[config.mk]
export PLATFORM = asap7
export DESIGN_NAME = ds_interp_feeder
export DESIGN_NICKNAME = d
export VERILOG_FILES = /design/src/rtl/ds_pkg.sv /design/src/rtl/sync_fifo.sv /design/src/rtl/ds_interp_feeder.sv
export SDC_FILE = /design/constraint.sdc
export NUM_CORES = 1
export LEC_CHECK = 0
export BUFFER_PORTS_ARGS = -buffer_cell BUFx3_ASAP7_75t_R
export CORE_ASPECT_RATIO = 0.6
export CORE_MARGIN = 1
export CORE_UTILIZATION = 45
export CORNER = TC
export CTS_CLUSTER_DIAMETER = 8
export DETAILED_ROUTE_END_ITERATION = 16
export GPL_TIMING_DRIVEN = 0
export HOLD_SLACK_MARGIN = 10.0
export PLACE_DENSITY = 0.61
export SYNTH_ARGS = -nofsm -noshare
export SYNTH_HDL_FRONTEND = slang
export SYNTH_SLANG_ARGS = --single-unit
[constraint.sdc]
# times in ps, capacitances in fF
create_clock -name clk -period 815 [get_ports clk]
set_input_delay 122.25 -clock clk [delete_from_list [all_inputs] [get_ports clk]]
set_output_delay 122.25 -clock clk [all_outputs]
set_load 3 [all_outputs]
[src/rtl/ds_pkg.sv]
// Shared types for the delta-sigma DAC front end: PCM sample type and
// interpolator state encoding.
package ds_pkg;

  localparam int SAMPLE_W = 16;

  typedef logic signed [SAMPLE_W-1:0] sample_t;

  typedef enum logic {
    IDLE,
    RUN
  } interp_state_e;

endpackage

[src/rtl/sync_fifo.sv]
// Small synchronous FIFO with a registered head word: rd_data always shows the
// oldest entry while empty is low, so a pop and its data share one edge.
module sync_fifo #(
  parameter int WIDTH = 16,
  parameter int DEPTH = 4
) (
  input  logic             clk,
  input  logic             rst_n,
  input  logic             wr_en,
  input  logic [WIDTH-1:0] wr_data,
  input  logic             rd_en,
  output logic [WIDTH-1:0] rd_data,
  output logic             full,
  output logic             empty
);

  localparam int AW = (DEPTH > 1) ? $clog2(DEPTH) : 1;
  localparam logic [AW:0] FULL_CNT = (AW+1)'(DEPTH);

  logic [WIDTH-1:0] mem [DEPTH];
  logic [AW-1:0]    wr_ptr_reg;
  logic [AW-1:0]    rd_ptr_reg;
  logic [AW-1:0]    rd_ptr_next;
  logic [AW:0]      count_reg;
  logic [AW:0]      remaining;
  logic [AW:0]      count_next;
  logic [WIDTH-1:0] rd_data_reg;
  logic             do_wr;
  logic             do_rd;

  assign full        = (count_reg == FULL_CNT);
  assign empty       = (count_reg == '0);
  assign do_wr       = wr_en && !full;
  assign do_rd       = rd_en && !empty;
  assign rd_ptr_next = rd_ptr_reg + AW'(do_rd);
  assign remaining   = count_reg - (AW+1)'(do_rd);
  assign count_next  = remaining + (AW+1)'(do_wr);
  assign rd_data     = rd_data_reg;

  always_ff @(posedge clk) begin
    if (do_wr) begin
      mem[wr_ptr_reg] <= wr_data;
    end
  end

  always_ff @(posedge clk) begin
    if (!rst_n) begin
      wr_ptr_reg  <= '0;
      rd_ptr_reg  <= '0;
      count_reg   <= '0;
      rd_data_reg <= '0;
    end else begin
      if (do_wr) begin
        wr_ptr_reg <= wr_ptr_reg + AW'(1);
      end
      rd_ptr_reg <= rd_ptr_next;
      count_reg  <= count_next;
      // New head: the incoming word when nothing older survives this edge.
      if (do_wr || do_rd) begin
        rd_data_reg <= (remaining == '0) ? wr_data : mem[rd_ptr_next];
      end
    end
  end

endmodule

[src/rtl/ds_interp_feeder.sv]
// Delta-sigma modulator feeder: buffers base-rate PCM, owns the cke timebase and
// linearly interpolates each sample over 2^OSR_LOG2 modulator ticks.
module ds_interp_feeder
  import ds_pkg::*;
#(
  parameter int CKE_DIV    = 4,
  parameter int OSR_LOG2   = 6,
  parameter int FIFO_DEPTH = 4
) (
  input  logic                clk,
  input  logic                rst_n,
  input  logic signed [15:0]  s_data,
  input  logic                s_valid,
  output logic                s_ready,
  output logic                cke,
  output logic signed [15:0]  dout_data,
  output logic                underrun,
  input  logic                underrun_clr
);

  localparam int PW = (CKE_DIV > 1) ? $clog2(CKE_DIV) : 1;
  localparam int AW = SAMPLE_W + OSR_LOG2;
  localparam logic [PW-1:0] PRESC_MAX = PW'(CKE_DIV - 1);

  logic [PW-1:0]          presc_reg;
  logic [OSR_LOG2-1:0]    phase_reg;
  logic                   cke_reg;
  logic                   underrun_reg;
  logic                   ready_en_reg;
  interp_state_e          state_reg;
  sample_t                cur_reg;
  logic signed [16:0]     diff_reg;
  logic signed [AW-1:0]   acc_reg;

  sample_t                head;
  logic                   fifo_full;
  logic                   fifo_empty;
  logic                   tick;
  logic                   boundary;
  logic                   push;
  logic                   pop;

  assign tick     = (presc_reg == PRESC_MAX);
  assign boundary = &phase_reg;
  assign s_ready  = ready_en_reg && !fifo_full;
  assign push     = s_valid && s_ready;
  assign pop      = tick && !fifo_empty && ((state_reg == IDLE) || boundary);

  assign cke       = cke_reg;
  assign underrun  = underrun_reg;
  assign dout_data = acc_reg[AW-1:OSR_LOG2];

  sync_fifo #(
    .WIDTH (SAMPLE_W),
    .DEPTH (FIFO_DEPTH)
  ) u_fifo (
    .clk     (clk),
    .rst_n   (rst_n),
    .wr_en   (push),
    .wr_data (s_data),
    .rd_en   (pop),
    .rd_data (head),
    .full    (fifo_full),
    .empty   (fifo_empty)
  );

  always_ff @(posedge clk) begin
    if (!rst_n) begin
      presc_reg    <= '0;
      phase_reg    <= '0;
      cke_reg      <= 1'b0;
      underrun_reg <= 1'b0;
      ready_en_reg <= 1'b0;
      state_reg    <= IDLE;
      cur_reg      <= '0;
      diff_reg     <= '0;
      acc_reg      <= '0;
    end else begin
      ready_en_reg <= 1'b1;
      cke_reg      <= tick;
      presc_reg    <= tick ? '0 : presc_reg + PW'(1);
      if (underrun_clr) begin
        underrun_reg <= 1'b0;
      end
      if (tick) begin
        case (state_reg)
          IDLE: begin
            // First sample ramps up from zero.
            if (!fifo_empty) begin
              cur_reg   <= head;
              diff_reg  <= 17'(head);
              acc_reg   <= '0;
              phase_reg <= '0;
              state_reg <= RUN;
            end
          end
          RUN: begin
            phase_reg <= phase_reg + OSR_LOG2'(1);
            if (boundary) begin
              // Snap to the exact endpoint so rounding never accumulates.
              acc_reg <= {cur_reg, {OSR_LOG2{1'b0}}};
              if (!fifo_empty) begin
                cur_reg  <= head;
                diff_reg <= 17'(head) - 17'(cur_reg);
              end else begin
                diff_reg     <= '0;
                underrun_reg <= 1'b1;
              end
            end else begin
              acc_reg <= acc_reg + AW'(diff_reg);
            end
          end
          default: state_reg <= IDLE;
        endcase
      end
    end
  end

endmodule
# Word-level counts from Yosys, hierarchy flattened
# Memories as Yosys holds them, arrays and structs flattened.
# Cells that the tools add are included.
# totals
mem_count,1
ramBits,64
reg_bits,90
word_cells,68
# memory_table
name,words,word_bits,read_ports,rd_ports_with_merged_regs,wr,line_no,source
u_fifo.mem,4,16,1,0,1,sync_fifo.sv:20,logic [WIDTH-1:0] mem [DEPTH];
# classes
n_eq_ne,4
bitwise_logic,2
reduce_logical,17
mux,23
n_addsub,8
# ops
op,count
$mux 17,3
$mux 16,3
$mux 22,2
$pmux 22 s2,1
$pmux 17 s2,1
$pmux 16 s2,1
$add 22x17->22,1
$sub 16x16->17,1
$pmux 6 s2,1
$mux 1,10
$add 6x1->6 const B,1
$logic_and 1x1->1,6
$logic_not 3->1,2
$mux 6,1
$reduce_and 6->1,1
$add 2x1->2 const B,2
$reduce_and 2->1,2
$add 3x1->3,1
$eq 3x3->1 const B,1
$reduce_and 3->1,1
$sub 3x1->3,1
$add 2x1->2,1
$eq 2x2->1 const B,1
$logic_not 1->1,2
5 further kinds,7

# Logic depth before layout (Yosys ltp)
# Gate-level depths: netlist (run 1).
# depth
word_depth,8
ltp_mapped,16
depth_no_buf,15

# Cells and area by module
# Synthesis (run 1) repeated with hierarchy kept, for this count alone.
# unflattened
hier_cells,1090
area_unflattened_um2,140.755
# modules_own_cells
module,n_inst,area_per_inst_um2,cells_each,seq_area_each_um2
ds_interp_feeder,1,77.901,630,19.537
sync_fifo,1,62.854,460,25.369

# Worst setup path before layout (run 1)
# OpenSTA, ideal clock, no wires.
# synth_timing
path_kind,reg2reg
from,register u_fifo.rd_data_reg[0] (netlist: u_fifo.rd_data[0])
to,register diff_reg[15]
path_buffers,1
arrival_time_ps,468.2
setup_ps,20.1
setup_slack_ps,326.7
required_ps,794.9
path_stages_with_launch,15
path_cell_list,DFFHQNx1 > NAND2x1 > FAx1 > FAx1 > MAJx2 > MAJx2 > AO221x1 > BUFx3 > AOI21x1 > OR4x1 > MAJx2 > MAJx2 > FAx1 > AO221x1 > OA211x2
# synth_via
elab_chain_cells,4
# synth_rtl
element,line_no,source
from (decl),sync_fifo.sv:27,logic [WIDTH-1:0] rd_data_reg;
from (signal assigned),sync_fifo.sv:60,rd_data_reg <= (remaining == '0) ? wr_data : mem[rd_ptr_next];
$sub 16x16->17,ds_interp_feeder.sv:104,diff_reg <= 17'(head) - 17'(cur_reg);
$mux 17,ds_interp_feeder.sv:102,if (!fifo_empty) begin
$mux 17,ds_interp_feeder.sv:99,if (boundary) begin
$pmux 17 s2,ds_interp_feeder.sv:86,case (state_reg)
to (signal assigned),ds_interp_feeder.sv:91,diff_reg <= 17'(head);
to (signal assigned),ds_interp_feeder.sv:104,
to (decl),ds_interp_feeder.sv:32,logic signed [16:0] diff_reg;
# No other way between the ends. The select of a mux whose other input is x is not followed.
# A chain may end at the register's enable or synchronous reset.

# Worst setup path in the final report (run 1)
# Ends and elaborated chain as after synthesis.

==> impl_results.md, run 1 <==
* Routed Antenna Nets at 0
* Filler cell count at 1,587
* Minimum clock period at 535.6 ps
* Seq pwr share at 0.408
* Worst Path Required at 887 ps
* Max IR drop VDD at 1.837 mV
* First-pass iteration count of the detailed router at 4
* Max clock buf depth at 2
* Worst slew pin tran at 94.11 ps
* CTS buffer count at 17
* Ant diodes at 0
* Clk pwr share at 0.420
* Die height at 15.66 microns
* DRC violations left at 0
* Period utilisation layout at 0.6572
* CTS tree: done
* Ys flop type: DFFHQNx1
* # hold bufs at CTS at 0
* Crit path top cell by count: MAJx2
* Core area at 306.9 sq um
* Initial Utilization at 0.4560
* Avg Vias per Cell at 8.145
* Full die area at 387.8 sq um
* Largest cells by area after synthesis: DFFHQNx1 32%, OA211x2 7.9%, NAND2x1 6.6%
* Vias at 10,556
* Global router's overall resource usage at 0.1049
* Startpoint Class: flop
* Switching Fraction at 0.2616
* Largest register FFs at 64
* Top cell type's share of synthesized area at 0.3209
* Synth Warn # at 1
* Setup TNS at 0 ps
* Post-layout nets at 1,207
* Final Instance Area at 154.1 sq um
* Fin. max-slew vios at 0
* Syn Inst Count at 1,126
* Clk root buf: BUFx8
* Clock-pin slew on the worst setup and hold paths at 13 ps
* H-tree Lvls at 4
* Post-synthesis register bit count at 154
* DIE WIDTH at 24.77 microns
* Area after DPL at 146.2 sq um
* CP Cell Sequence: NAND2x1 -> FAx1 -> FAx1 -> MAJx2 -> MAJx2 -> AO221x1 -> BUFx3 -> AOI21x1 -> OR4x1 -> MAJx2 -> MAJx2 -> FAx1 -> AO221x1 -> OA211x2
* CP Max Fanout at 6
* IO Pins at 39
* Slowest cell on crit path: DFFHQNx1
* Iteration-0 DRC Markers at 256
* Worst clock skew at 8.045 ps
* # rows at 50
* Area leader, netlist: DFFHQNx1
* WL/cell at 2.603 microns
* Area Growth Syn to Fin at 10.13%
* Worst Path Class, Setup: flop to flop
* CP Capture Type: flop
* Lkg Pwr at 156.8 nW
* CP delay by family, top: adder cells
* Hold slack at 53.55 ps
* Switching power at 187.3 uW
* Pint at 528.7 uW
* Post-DP HPWL at 2636 microns
* Outcome: completed
* Achievable Freq at 1.867 GHz
* Multi-input logic area at 83.60 sq um
* Max cap viols at 0
* Hold Path Class: input pin to flop
* Max-slew headroom at 0.7059
* Post-cts sizing count at 0
* Register area share after synthesis at 0.3209
* Port Buffers at 38
* WP buf/inv at 1
* Gate power share at 0.171
* Distinct cells, synth at 47
* Clock Latency Late Sink at 83 ps
* Syn_area_per_cell at 0.1243 sq um
* Final setup fails at 0
* Storage cell area at 44.91 sq um
* Grt ovf at 0
* CP Data Arrival Time at 607 ps
* Fraction of layout cells with a size suffix above 1 at 0.4064
* Fraction of registers with async set/reset at 0
* Max incr delay on CP at 69 ps
* Number of global-route vias before repair at 8,703
* Routed WL at 3374 microns
* RD Place Congestion at 0.5858
* First-pass GRT wire length at 5008 microns
* Netlist Area Pre-Place at 139.9 sq um
* Mapped Nets at 1,150
* # Post-CTS Setup Buffers at 0
* Setup repair after global routing missed its margin: false
* Power per Cell Area at 4647 nW/um^2
* CTS Sinks at 154
* Largest net degree at the start of global routing at 17
* Fin. Hold Viols at 0
Yosys cell counts, drive strengths merged (3+ instances only):
| master | instances |
|---|---|
| NAND3 | 4 |
| OAI21 | 5 |
| XOR2 | 26 |
| AOI211 | 4 |
| OR3 | 50 |
| OA22 | 3 |
| OA222 | 3 |
| AO221 | 15 |
| DFFHQN | 154 |
| AND4 | 10 |
| BUF | 82 |
| OR2 | 19 |
| FA | 4 |
| AND2 | 54 |
| AO22 | 3 |
| INV | 114 |
| NAND2 | 105 |
| MAJ | 22 |
| AND3 | 26 |
| AO211 | 3 |
| OA31 | 5 |
| NOR2 | 62 |
| OA21 | 69 |
| OA211 | 95 |
| OR4 | 13 |
| XNOR2 | 29 |
| AO21 | 102 |
| NOR3 | 4 |
| AO32 | 7 |
| OAI22 | 9 |
| OR5 | 3 |
| AOI21 | 14 |
cells by family after synthesis:
logic type,synth area share
AOI/OAI and AO/OA,0.2759
xor gates and xnor gates,0.06335
DFF,0.3209
adders and majority gates,0.02646
and+or+nand+nor,0.2317
buffers and inverters,0.08168
power by group through the flow:
stage	registers, mW	clock network [mW]	logic [mW]
floorplan	0.297	0	0.106
global placement	0.299	0	0.121
detailed placement	0.299	0	0.122
CTS	0.293	0.302	0.122
global route	0.294	0.310	0.129
finish	0.293	0.301	0.123
path summary, 6_finish.rpt:
kind	startpoint	endpoint	slack, ps	depth (start not counted)
setup / recovery	u_fifo.rd_data[0]	diff_reg[15]	279	14
hold / removal	rst_n	ready_en_reg	54	1
setup reg to reg	u_fifo.rd_data[0]	diff_reg[15]	279	14
hold reg to reg	acc_reg[21]	acc_reg[21]	62	1
per-stage QoR:
step,utilization,std cells,total power [mW],setup slack (ps)
CTS,0.5021,1296,0.7175,280.7
floorplan,-,1126,0.4028,326.7
global placement,0.4763,1264,0.4200,294.9
detailed placement,0.4763,1264,0.4205,294.7
global route,0.5021,1296,0.7326,259.8
finish,0.5021,1296,0.7162,279.4
layout by cell type (no fill, tap or decap), drive strengths merged, types with 14 or more instances in the layout:
master / instances
XOR2: 26
DFFHQN: 154
XNOR2: 29
AND3: 26
BUF: 143
NAND2: 105
OR3: 50
AO221: 15
OA211: 95
NOR2: 62
AO21: 102
OR2: 19
AND2: 54
OA21: 69
INV: 123
MAJ: 22
AOI21: 14
final cells by class:
class                   count  area share
inverters                 114     0.03254
multi-input cells         776      0.5425
plain buffers              82     0.04163
repair buffers             38     0.02157
flip-flops and latches    154      0.2914
clock inverters             9    0.005393
well taps                 100     0.01892
clock buffers              23     0.04607
metal layers:
layer / vias up / GRT usage / routed length [microns] / part of all wire
M7: - / 0 / 0 / 0
M6: 0 / 0 / 0 / 0
M5: 0 / 0.01741 / 50 / 0.015
M4: 59 / 0.03264 / 386 / 0.11
M3: 650 / 0.1488 / 1203 / 0.36
M2: 5862 / 0.3201 / 1733 / 0.51
M1: 3985 / - / - / -
No activity file was read; power rests on OpenSTA's default activity.
==> inputs of run 2 (changes only) <==
--- a/config.mk
+++ b/config.mk
@@ -5,6 +5,7 @@
 export SDC_FILE = /design/constraint.sdc
 export NUM_CORES = 1
 export LEC_CHECK = 0
+export ABC_AREA = 1
 export BUFFER_PORTS_ARGS = -buffer_cell BUFx3_ASAP7_75t_R
 export CORE_ASPECT_RATIO = 0.6
 export CORE_MARGIN = 1
==> constraint.sdc (replaced) <==
# times in ps, capacitances in fF
create_clock -name clk -period 550 [get_ports clk]
set_input_delay 82.5 -clock clk [delete_from_list [all_inputs] [get_ports clk]]
set_output_delay 82.5 -clock clk [all_outputs]
set_load 3 [all_outputs]
==> impl_results.md, run 2 <==
* Outcome: completed
* Netlist Area Pre-Place at 146.3 sq um (+4.5%)
* Final setup fails at 0 (unchanged)
* CP Capture Type: flop
* Top cell type's share of synthesized area at 0.3070 (-0.01388)
* Worst Path Class, Setup: flop to flop
* Ys flop type: DFFHQNx1
* First-pass iteration count of the detailed router at 3 (-1)
* Port Buffers at 38 (unchanged)
* IO Pins at 39 (unchanged)
* Startpoint Class: flop
* DIE WIDTH at 25.28 microns (+2.1%)
* Multi-input logic area at 86.17 sq um (+3.1%)
* Number of global-route vias before repair at 9,091 (+4.5%)
* CP Max Fanout at 3 (-3)
* Largest cells by area after synthesis: DFFHQNx1 31%, AOI21x1 9.6%, AO21x1 9.3%
* Distinct cells, synth at 38 (-19%)
* Synth Warn # at 1 (unchanged)
* RD Place Congestion at 0.6083 (+3.8%)
* Worst Path Required at 621 ps (-266 ps)
* Power per Cell Area at 6932 nW/um^2 (+49%)
* Setup repair after global routing missed its margin: false
* Clk root buf: BUFx8
* CTS tree: done
* Register area share after synthesis at 0.3070 (-0.01388)
* # hold bufs at CTS at 1 (+1)
* Max clock buf depth at 2 (unchanged)
* Fin. max-slew vios at 0 (unchanged)
* DRC violations left at 0 (unchanged)
* Mapped Nets at 1,254 (+9.0%)
* Storage cell area at 44.91 sq um (unchanged)
* Initial Utilization at 0.4575 (+0.001495)
* Minimum clock period at 470.6 ps (-65.02 ps)
* Syn_area_per_cell at 0.1189 sq um (-4.3%)
* Post-cts sizing count at 0 (unchanged)
* Hold Path Class: input pin to flop
* Max-slew headroom at 0.6069 (-0.09905)
* Final cell count without fillers at 1,403 (+8.3%)
* Worst clock skew at 8.043 ps (-0.002410 ps)
* Placed cell count at 1,370 (+8.4%)
* Largest register FFs at 64 (unchanged)
* Commonest non-fill, non-tap cell in the layout: INVx1
* Full die area at 403.5 sq um (+4.0%)
* Worst slew pin tran at 125.8 ps (+31.70 ps)
* # rows at 51 (+2.0%)
* CP Data Arrival Time at 541 ps (-66 ps)
* WL/cell at 2.356 microns (-9.5%)
* Count leader, synth: INVx1
* Commonest cells post-synth: 194 x INVx1, 155 x AO21x1, 154 x DFFHQNx1
* Routed Antenna Nets at 0 (unchanged)
* Global router's overall resource usage at 0.09957 (-0.005337)
* Avg Vias per Cell at 7.490 (-8.0%)
* Die height at 15.97 microns (+1.9%)
* Core area at 319.7 sq um (+4.2%)
* CTS buffer count at 17 (unchanged)
* Area Growth Syn to Fin at 10.25%
* Achievable Freq at 2.125 GHz (+14%)
* Lkg Pwr at 154.1 nW (-1.7%)
* Post-DP HPWL at 2613 microns (-0.91%)
* Post-layout nets at 1,312 (+8.7%)
* Grt ovf at 0 (unchanged)
* Syn Inst Count at 1,230 (+9.2%)
* Setup TNS at 0 ps (unchanged)
* Commonest cells after routing, fill and taps aside: 194 x INVx1, 155 x AO21x1, 154 x DFFHQNx1
* Vias at 10,509 (-0.45%)
* Fraction of layout cells with a size suffix above 1 at 0.2437 (-0.1627)
* Clock Latency Late Sink at 81 ps (-2 ps)
* Fin. Hold Viols at 0 (unchanged)
* Max IR drop VDD at 2.693 mV (+47%)
* Area leader, netlist: DFFHQNx1
* Filler cell count at 1,727 (+8.8%)
* Routed WL at 3305 microns (-2.0%)
* Ant diodes at 0 (unchanged)
* H-tree Lvls at 4 (unchanged)
* # Post-CTS Setup Buffers at 0 (unchanged)
* Setup slack, reg-to-reg at 79 ps (-200 ps)
* Period utilisation layout at 0.8557 (+0.1984)
* Fraction of registers with async set/reset at 0 (unchanged)
* Post-synthesis register bit count at 154 (unchanged)
* Largest net degree at the start of global routing at 17 (unchanged)
* Iteration-0 DRC Markers at 179 (-30%)
* Max cap viols at 0 (unchanged)
* First-pass GRT wire length at 5035 microns (+0.54%)
* Clock-pin slew on the worst setup and hold paths at 13 ps (about the same)
* CTS Sinks at 154 (unchanged)
[run 2: cell count changes after synthesis, sizes merged, moves of 14 or more]
cell,delta
NAND2,-39
AO221,-15
OR3,-44
NOR2,+71
AND2,-14
AOI21,+106
INV,+81
OA211,-85
NAND3,+33
OR2,-14
MAJ,-21
AO21,+53
OAI21,+80
[run 2: final timing paths]
check	from	end	cells past startpoint
max	u_fifo.rd_data[0]	diff_reg[15]	13
min	rst_n	ready_en_reg	2
max reg2reg	u_fifo.rd_data[0]	diff_reg[15]	13
min reg2reg	u_fifo.rd_data[0]	cur_reg[0]	1
[run 2: stage by stage]
stage	power, mW	cell area, sq um	util	setup WS [ps]	hold WS [ps]
after detailed placement	0.6560	152.6	0.4772	90.91	56.45
after CTS	1.122	161.3	0.5043	80.56	18.47
after global routing	1.146	161.3	0.5043	54.99	20.35
after floorplan	0.6281	146.3	-	134.2	54.00
after global placement	0.6549	152.6	0.4772	91.52	56.75
final	1.118	161.3	0.5043	79.39	22.74
[run 2: logic make-up after synthesis]
kind of cell               Yosys count  synth area share
adders and majority gates            5          0.006479
DFF                                154            0.3070
and+or+nand+nor                    306            0.2077
xor gates and xnor gates            44           0.04825
buffers and inverters              270            0.1039
AOI/OAI and AO/OA                  451            0.3267
[run 2: routing by layer]
metal | GRT usage | wire [microns] | vias up
M7 | 0 | 0 | -
M6 | 0 | 0 | 0
M5 | 0.01455 | 41 | 0
M4 | 0.02331 | 279 | 50
M3 | 0.1486 | 1229 | 509
M2 | 0.3057 | 1754 | 5858
M1 | - | - | 4092
[run 2: worst max-delay path, stage by stage, from the launching register on]
cell      delay (ps)
DFFHQNx1          59
INVx1             19
NOR2x1            14
INVx1             16
FAx1              32
FAx1              53
AOI21x1           33
INVx1             30
AOI211x1          38
AO21x1            33
OA21x2            19
FAx1              48
AO22x1            34
OA211x2           31
[run 2: cell type report]
type                    instances  area share
well taps                     102     0.01844
clock buffers                  30     0.05072
multi-input cells             806      0.5344
flip-flops and latches        154      0.2785
repair buffers                 39     0.02107
inverters                     195     0.05307
plain buffers                  75     0.04114
clock inverters                 2    0.002712
[run 2: power by group]
part | switching [mW] | internal (mW) | leakage, nW
sequential | 0.0330 | 0.400 | 34.4
clock | 0.154 | 0.315 | 13.0
combinational | 0.118 | 0.0977 | 107
total | 0.305 | 0.813 | 154
==> inputs of run 3 (changes only) <==
==> constraint.sdc (replaced) <==
# times in ps, capacitances in fF
create_clock -name clk -period 490 [get_ports clk]
set_input_delay 73.5 -clock clk [delete_from_list [all_inputs] [get_ports clk]]
set_output_delay 73.5 -clock clk [all_outputs]
set_load 3 [all_outputs]
==> impl_results.md, run 3 (synthesized netlist as in run 2, its figures left out) <==
* Outcome: completed
* Max incr delay on CP at 59 ps (about the same)
* Max cap viols at 0 (unchanged)
* Worst Path Class, Setup: flop to flop
* Lkg Pwr at 154.4 nW (+0.17%)
* IO Pins at 39 (unchanged)
* CTS buffer count at 17 (unchanged)
* Startpoint Class: flop
* Achievable Freq at 2.181 GHz (+2.6%)
* Post-DP HPWL at 2613 microns (unchanged)
* Setup repair after global routing missed its margin: false
* Hold Path Class: input pin to flop
* Port Buffers at 38 (unchanged)
* Clock-pin slew on the worst setup and hold paths at 13 ps (about the same)
* CP Cell Sequence: INVx1 -> NOR2x1 -> INVx1 -> FAx1 -> FAx1 -> AOI21x1 -> INVx1 -> AOI211x1 -> AO21x1 -> OA21x2 -> FAx1 -> AO22x1 -> OA211x2
* CP Capture Type: flop
* Clk root buf: BUFx8
* CTS Sinks at 154 (unchanged)
* Final cell count without fillers at 1,405 (+0.14%)
* Minimum clock period at 458.5 ps (-12.07 ps)
* First-pass iteration count of the detailed router at 4 (+1)
* CTS tree: done
* Vias at 10,601 (+0.88%)
* Power, Total at 1.255 mW (+12%)
* Routed Antenna Nets at 0 (unchanged)
* Final design utilization at 0.5048 (about the same)
* Largest net degree at the start of global routing at 17 (unchanged)
* Max-slew headroom at 0.6099 (+0.003005)
* Avg Vias per Cell at 7.545 (+0.73%)
* Dpl ws at 30.91 ps (-60.00 ps)
* Post-layout nets at 1,314 (+0.15%)
* Largest register FFs at 64 (unchanged)
* Max clock buf depth at 2 (unchanged)
* First-pass GRT wire length at 5037 microns (about the same)
* Power per Cell Area at 7774 nW/um^2 (+12%)
* Global router's overall resource usage at 0.09961 (about the same)
* Period utilisation layout at 0.9358 (+0.08013)
* Die height at 15.97 microns (unchanged)
* Grt ovf at 0 (unchanged)
* Worst Path Required at 561 ps (-60 ps)
* H-tree Lvls at 4 (unchanged)
* Max IR drop VDD at 3.024 mV (+12%)
* Iteration-0 DRC Markers at 159 (-11%)
* Fraction of layout cells with a size suffix above 1 at 0.2448 (+0.001161)
* Clock Latency Late Sink at 80 ps (about the same)
* Hold slack at 18.99 ps (-3.744 ps)
* CP Data Arrival Time at 529 ps (-12 ps)
* Worst slew pin tran at 124.8 ps (-0.9616 ps)
* Commonest non-fill, non-tap cell in the layout: INVx1
* Routed WL at 3311 microns (+0.18%)
* Setup TNS at 0 ps (unchanged)
* Post-route setup slack at 31.46 ps (-47.93 ps)
* Fin. max-slew vios at 0 (unchanged)
* CP Max Fanout at 3 (unchanged)
* Slowest cell on crit path: DFFHQNx1
* Final setup fails at 0 (unchanged)
* Core area at 319.7 sq um (unchanged)
* Area after DPL at 152.6 sq um (unchanged)
* Number of global-route vias before repair at 9,097 (+0.066%)
* Ant diodes at 0 (unchanged)
* DRC violations left at 0 (unchanged)
* Fin. Hold Viols at 0 (unchanged)
* Final Instance Area at 161.4 sq um (about the same)
* RD Place Congestion at 0.6083 (unchanged)
* Commonest cells after routing, fill and taps aside: 194 x INVx1, 155 x AO21x1, 154 x DFFHQNx1
* DIE WIDTH at 25.28 microns (unchanged)
* WL/cell at 2.357 microns (about the same)
* Area Growth Syn to Fin at 10.36% (about the same)
* Initial Utilization at 0.4575 (unchanged)
* Full die area at 403.5 sq um (unchanged)
* Worst clock skew at 7.263 ps (-0.7796 ps)
* Placed cell count at 1,370 (unchanged)
* # rows at 51 (unchanged)
==> run 3: cell types whose count changed in the layout (fill, tap and decap cells not counted), sizes merged <==
cell	delta
BUF	+2
==> run 3: final cells by class <==
| cell class | instances | area (sq um) |
|---|---|---|
| clock inverters | 2 | 0.4374 |
| plain buffers | 75 | 6.634 |
| repair buffers | 41 | 3.558 |
| fillers | 1729 | 158.3 |
| inverters | 195 | 8.558 |
| flip-flops and latches | 154 | 44.91 |
| multi-input cells | 806 | 86.17 |
| clock buffers | 30 | 8.179 |
| well taps | 102 | 2.974 |
==> run 3: per-layer routing <==
layer | up-vias | wire length, microns | GRT usage
M1 | 4096 | - | -
M2 | 5927 | 1757 | 0.3057
M3 | 519 | 1231 | 0.1487
M4 | 59 | 280 | 0.02331
M5 | 0 | 42 | 0.01455
M6 | 0 | 0 | 0
M7 | - | 0 | 0
==> run 3: critical path, delay by kind of cell, from the launching register on <==
| family | cells | cell delay, ps |
|---|---|---|
| AND/OR/NAND/NOR | 1 | 14 |
| AO/OA/AOI/OAI | 6 | 185 |
| adder cells (fa/ha/maj) | 3 | 126 |
| flip-flops | 1 | 59 |
| buffers and inverters | 3 | 64 |
==> run 3: repair_timing <==
action | in CTS | in global routing
setup endpoints to repair | 0 | 1
resized for setup | 0 | 0
hold endpoints to repair | 1 | 0
setup buffers | 0 | 1
hold buffers | 2 | 0
==> run 3: report_power, final <==
part	internal (mW)	switching, mW	total (mW)
combinational	0.110	0.132	0.243
clock	0.353	0.173	0.526
sequential	0.449	0.0371	0.486
==> run 3: path summary, 6_finish.rpt <==
path / slack [ps] / startpoint / depth (start not counted) / endpoint
worst min-delay path: 19 / s_data[5] / 2 / u_fifo.mem[1][5]
worst min register to register: 56 / u_fifo.rd_data[0] / 1 / cur_reg[0]
worst max-delay path: 31 / u_fifo.rd_data[0] / 13 / diff_reg[15]
worst max register to register: 31 / u_fifo.rd_data[0] / 13 / diff_reg[15]
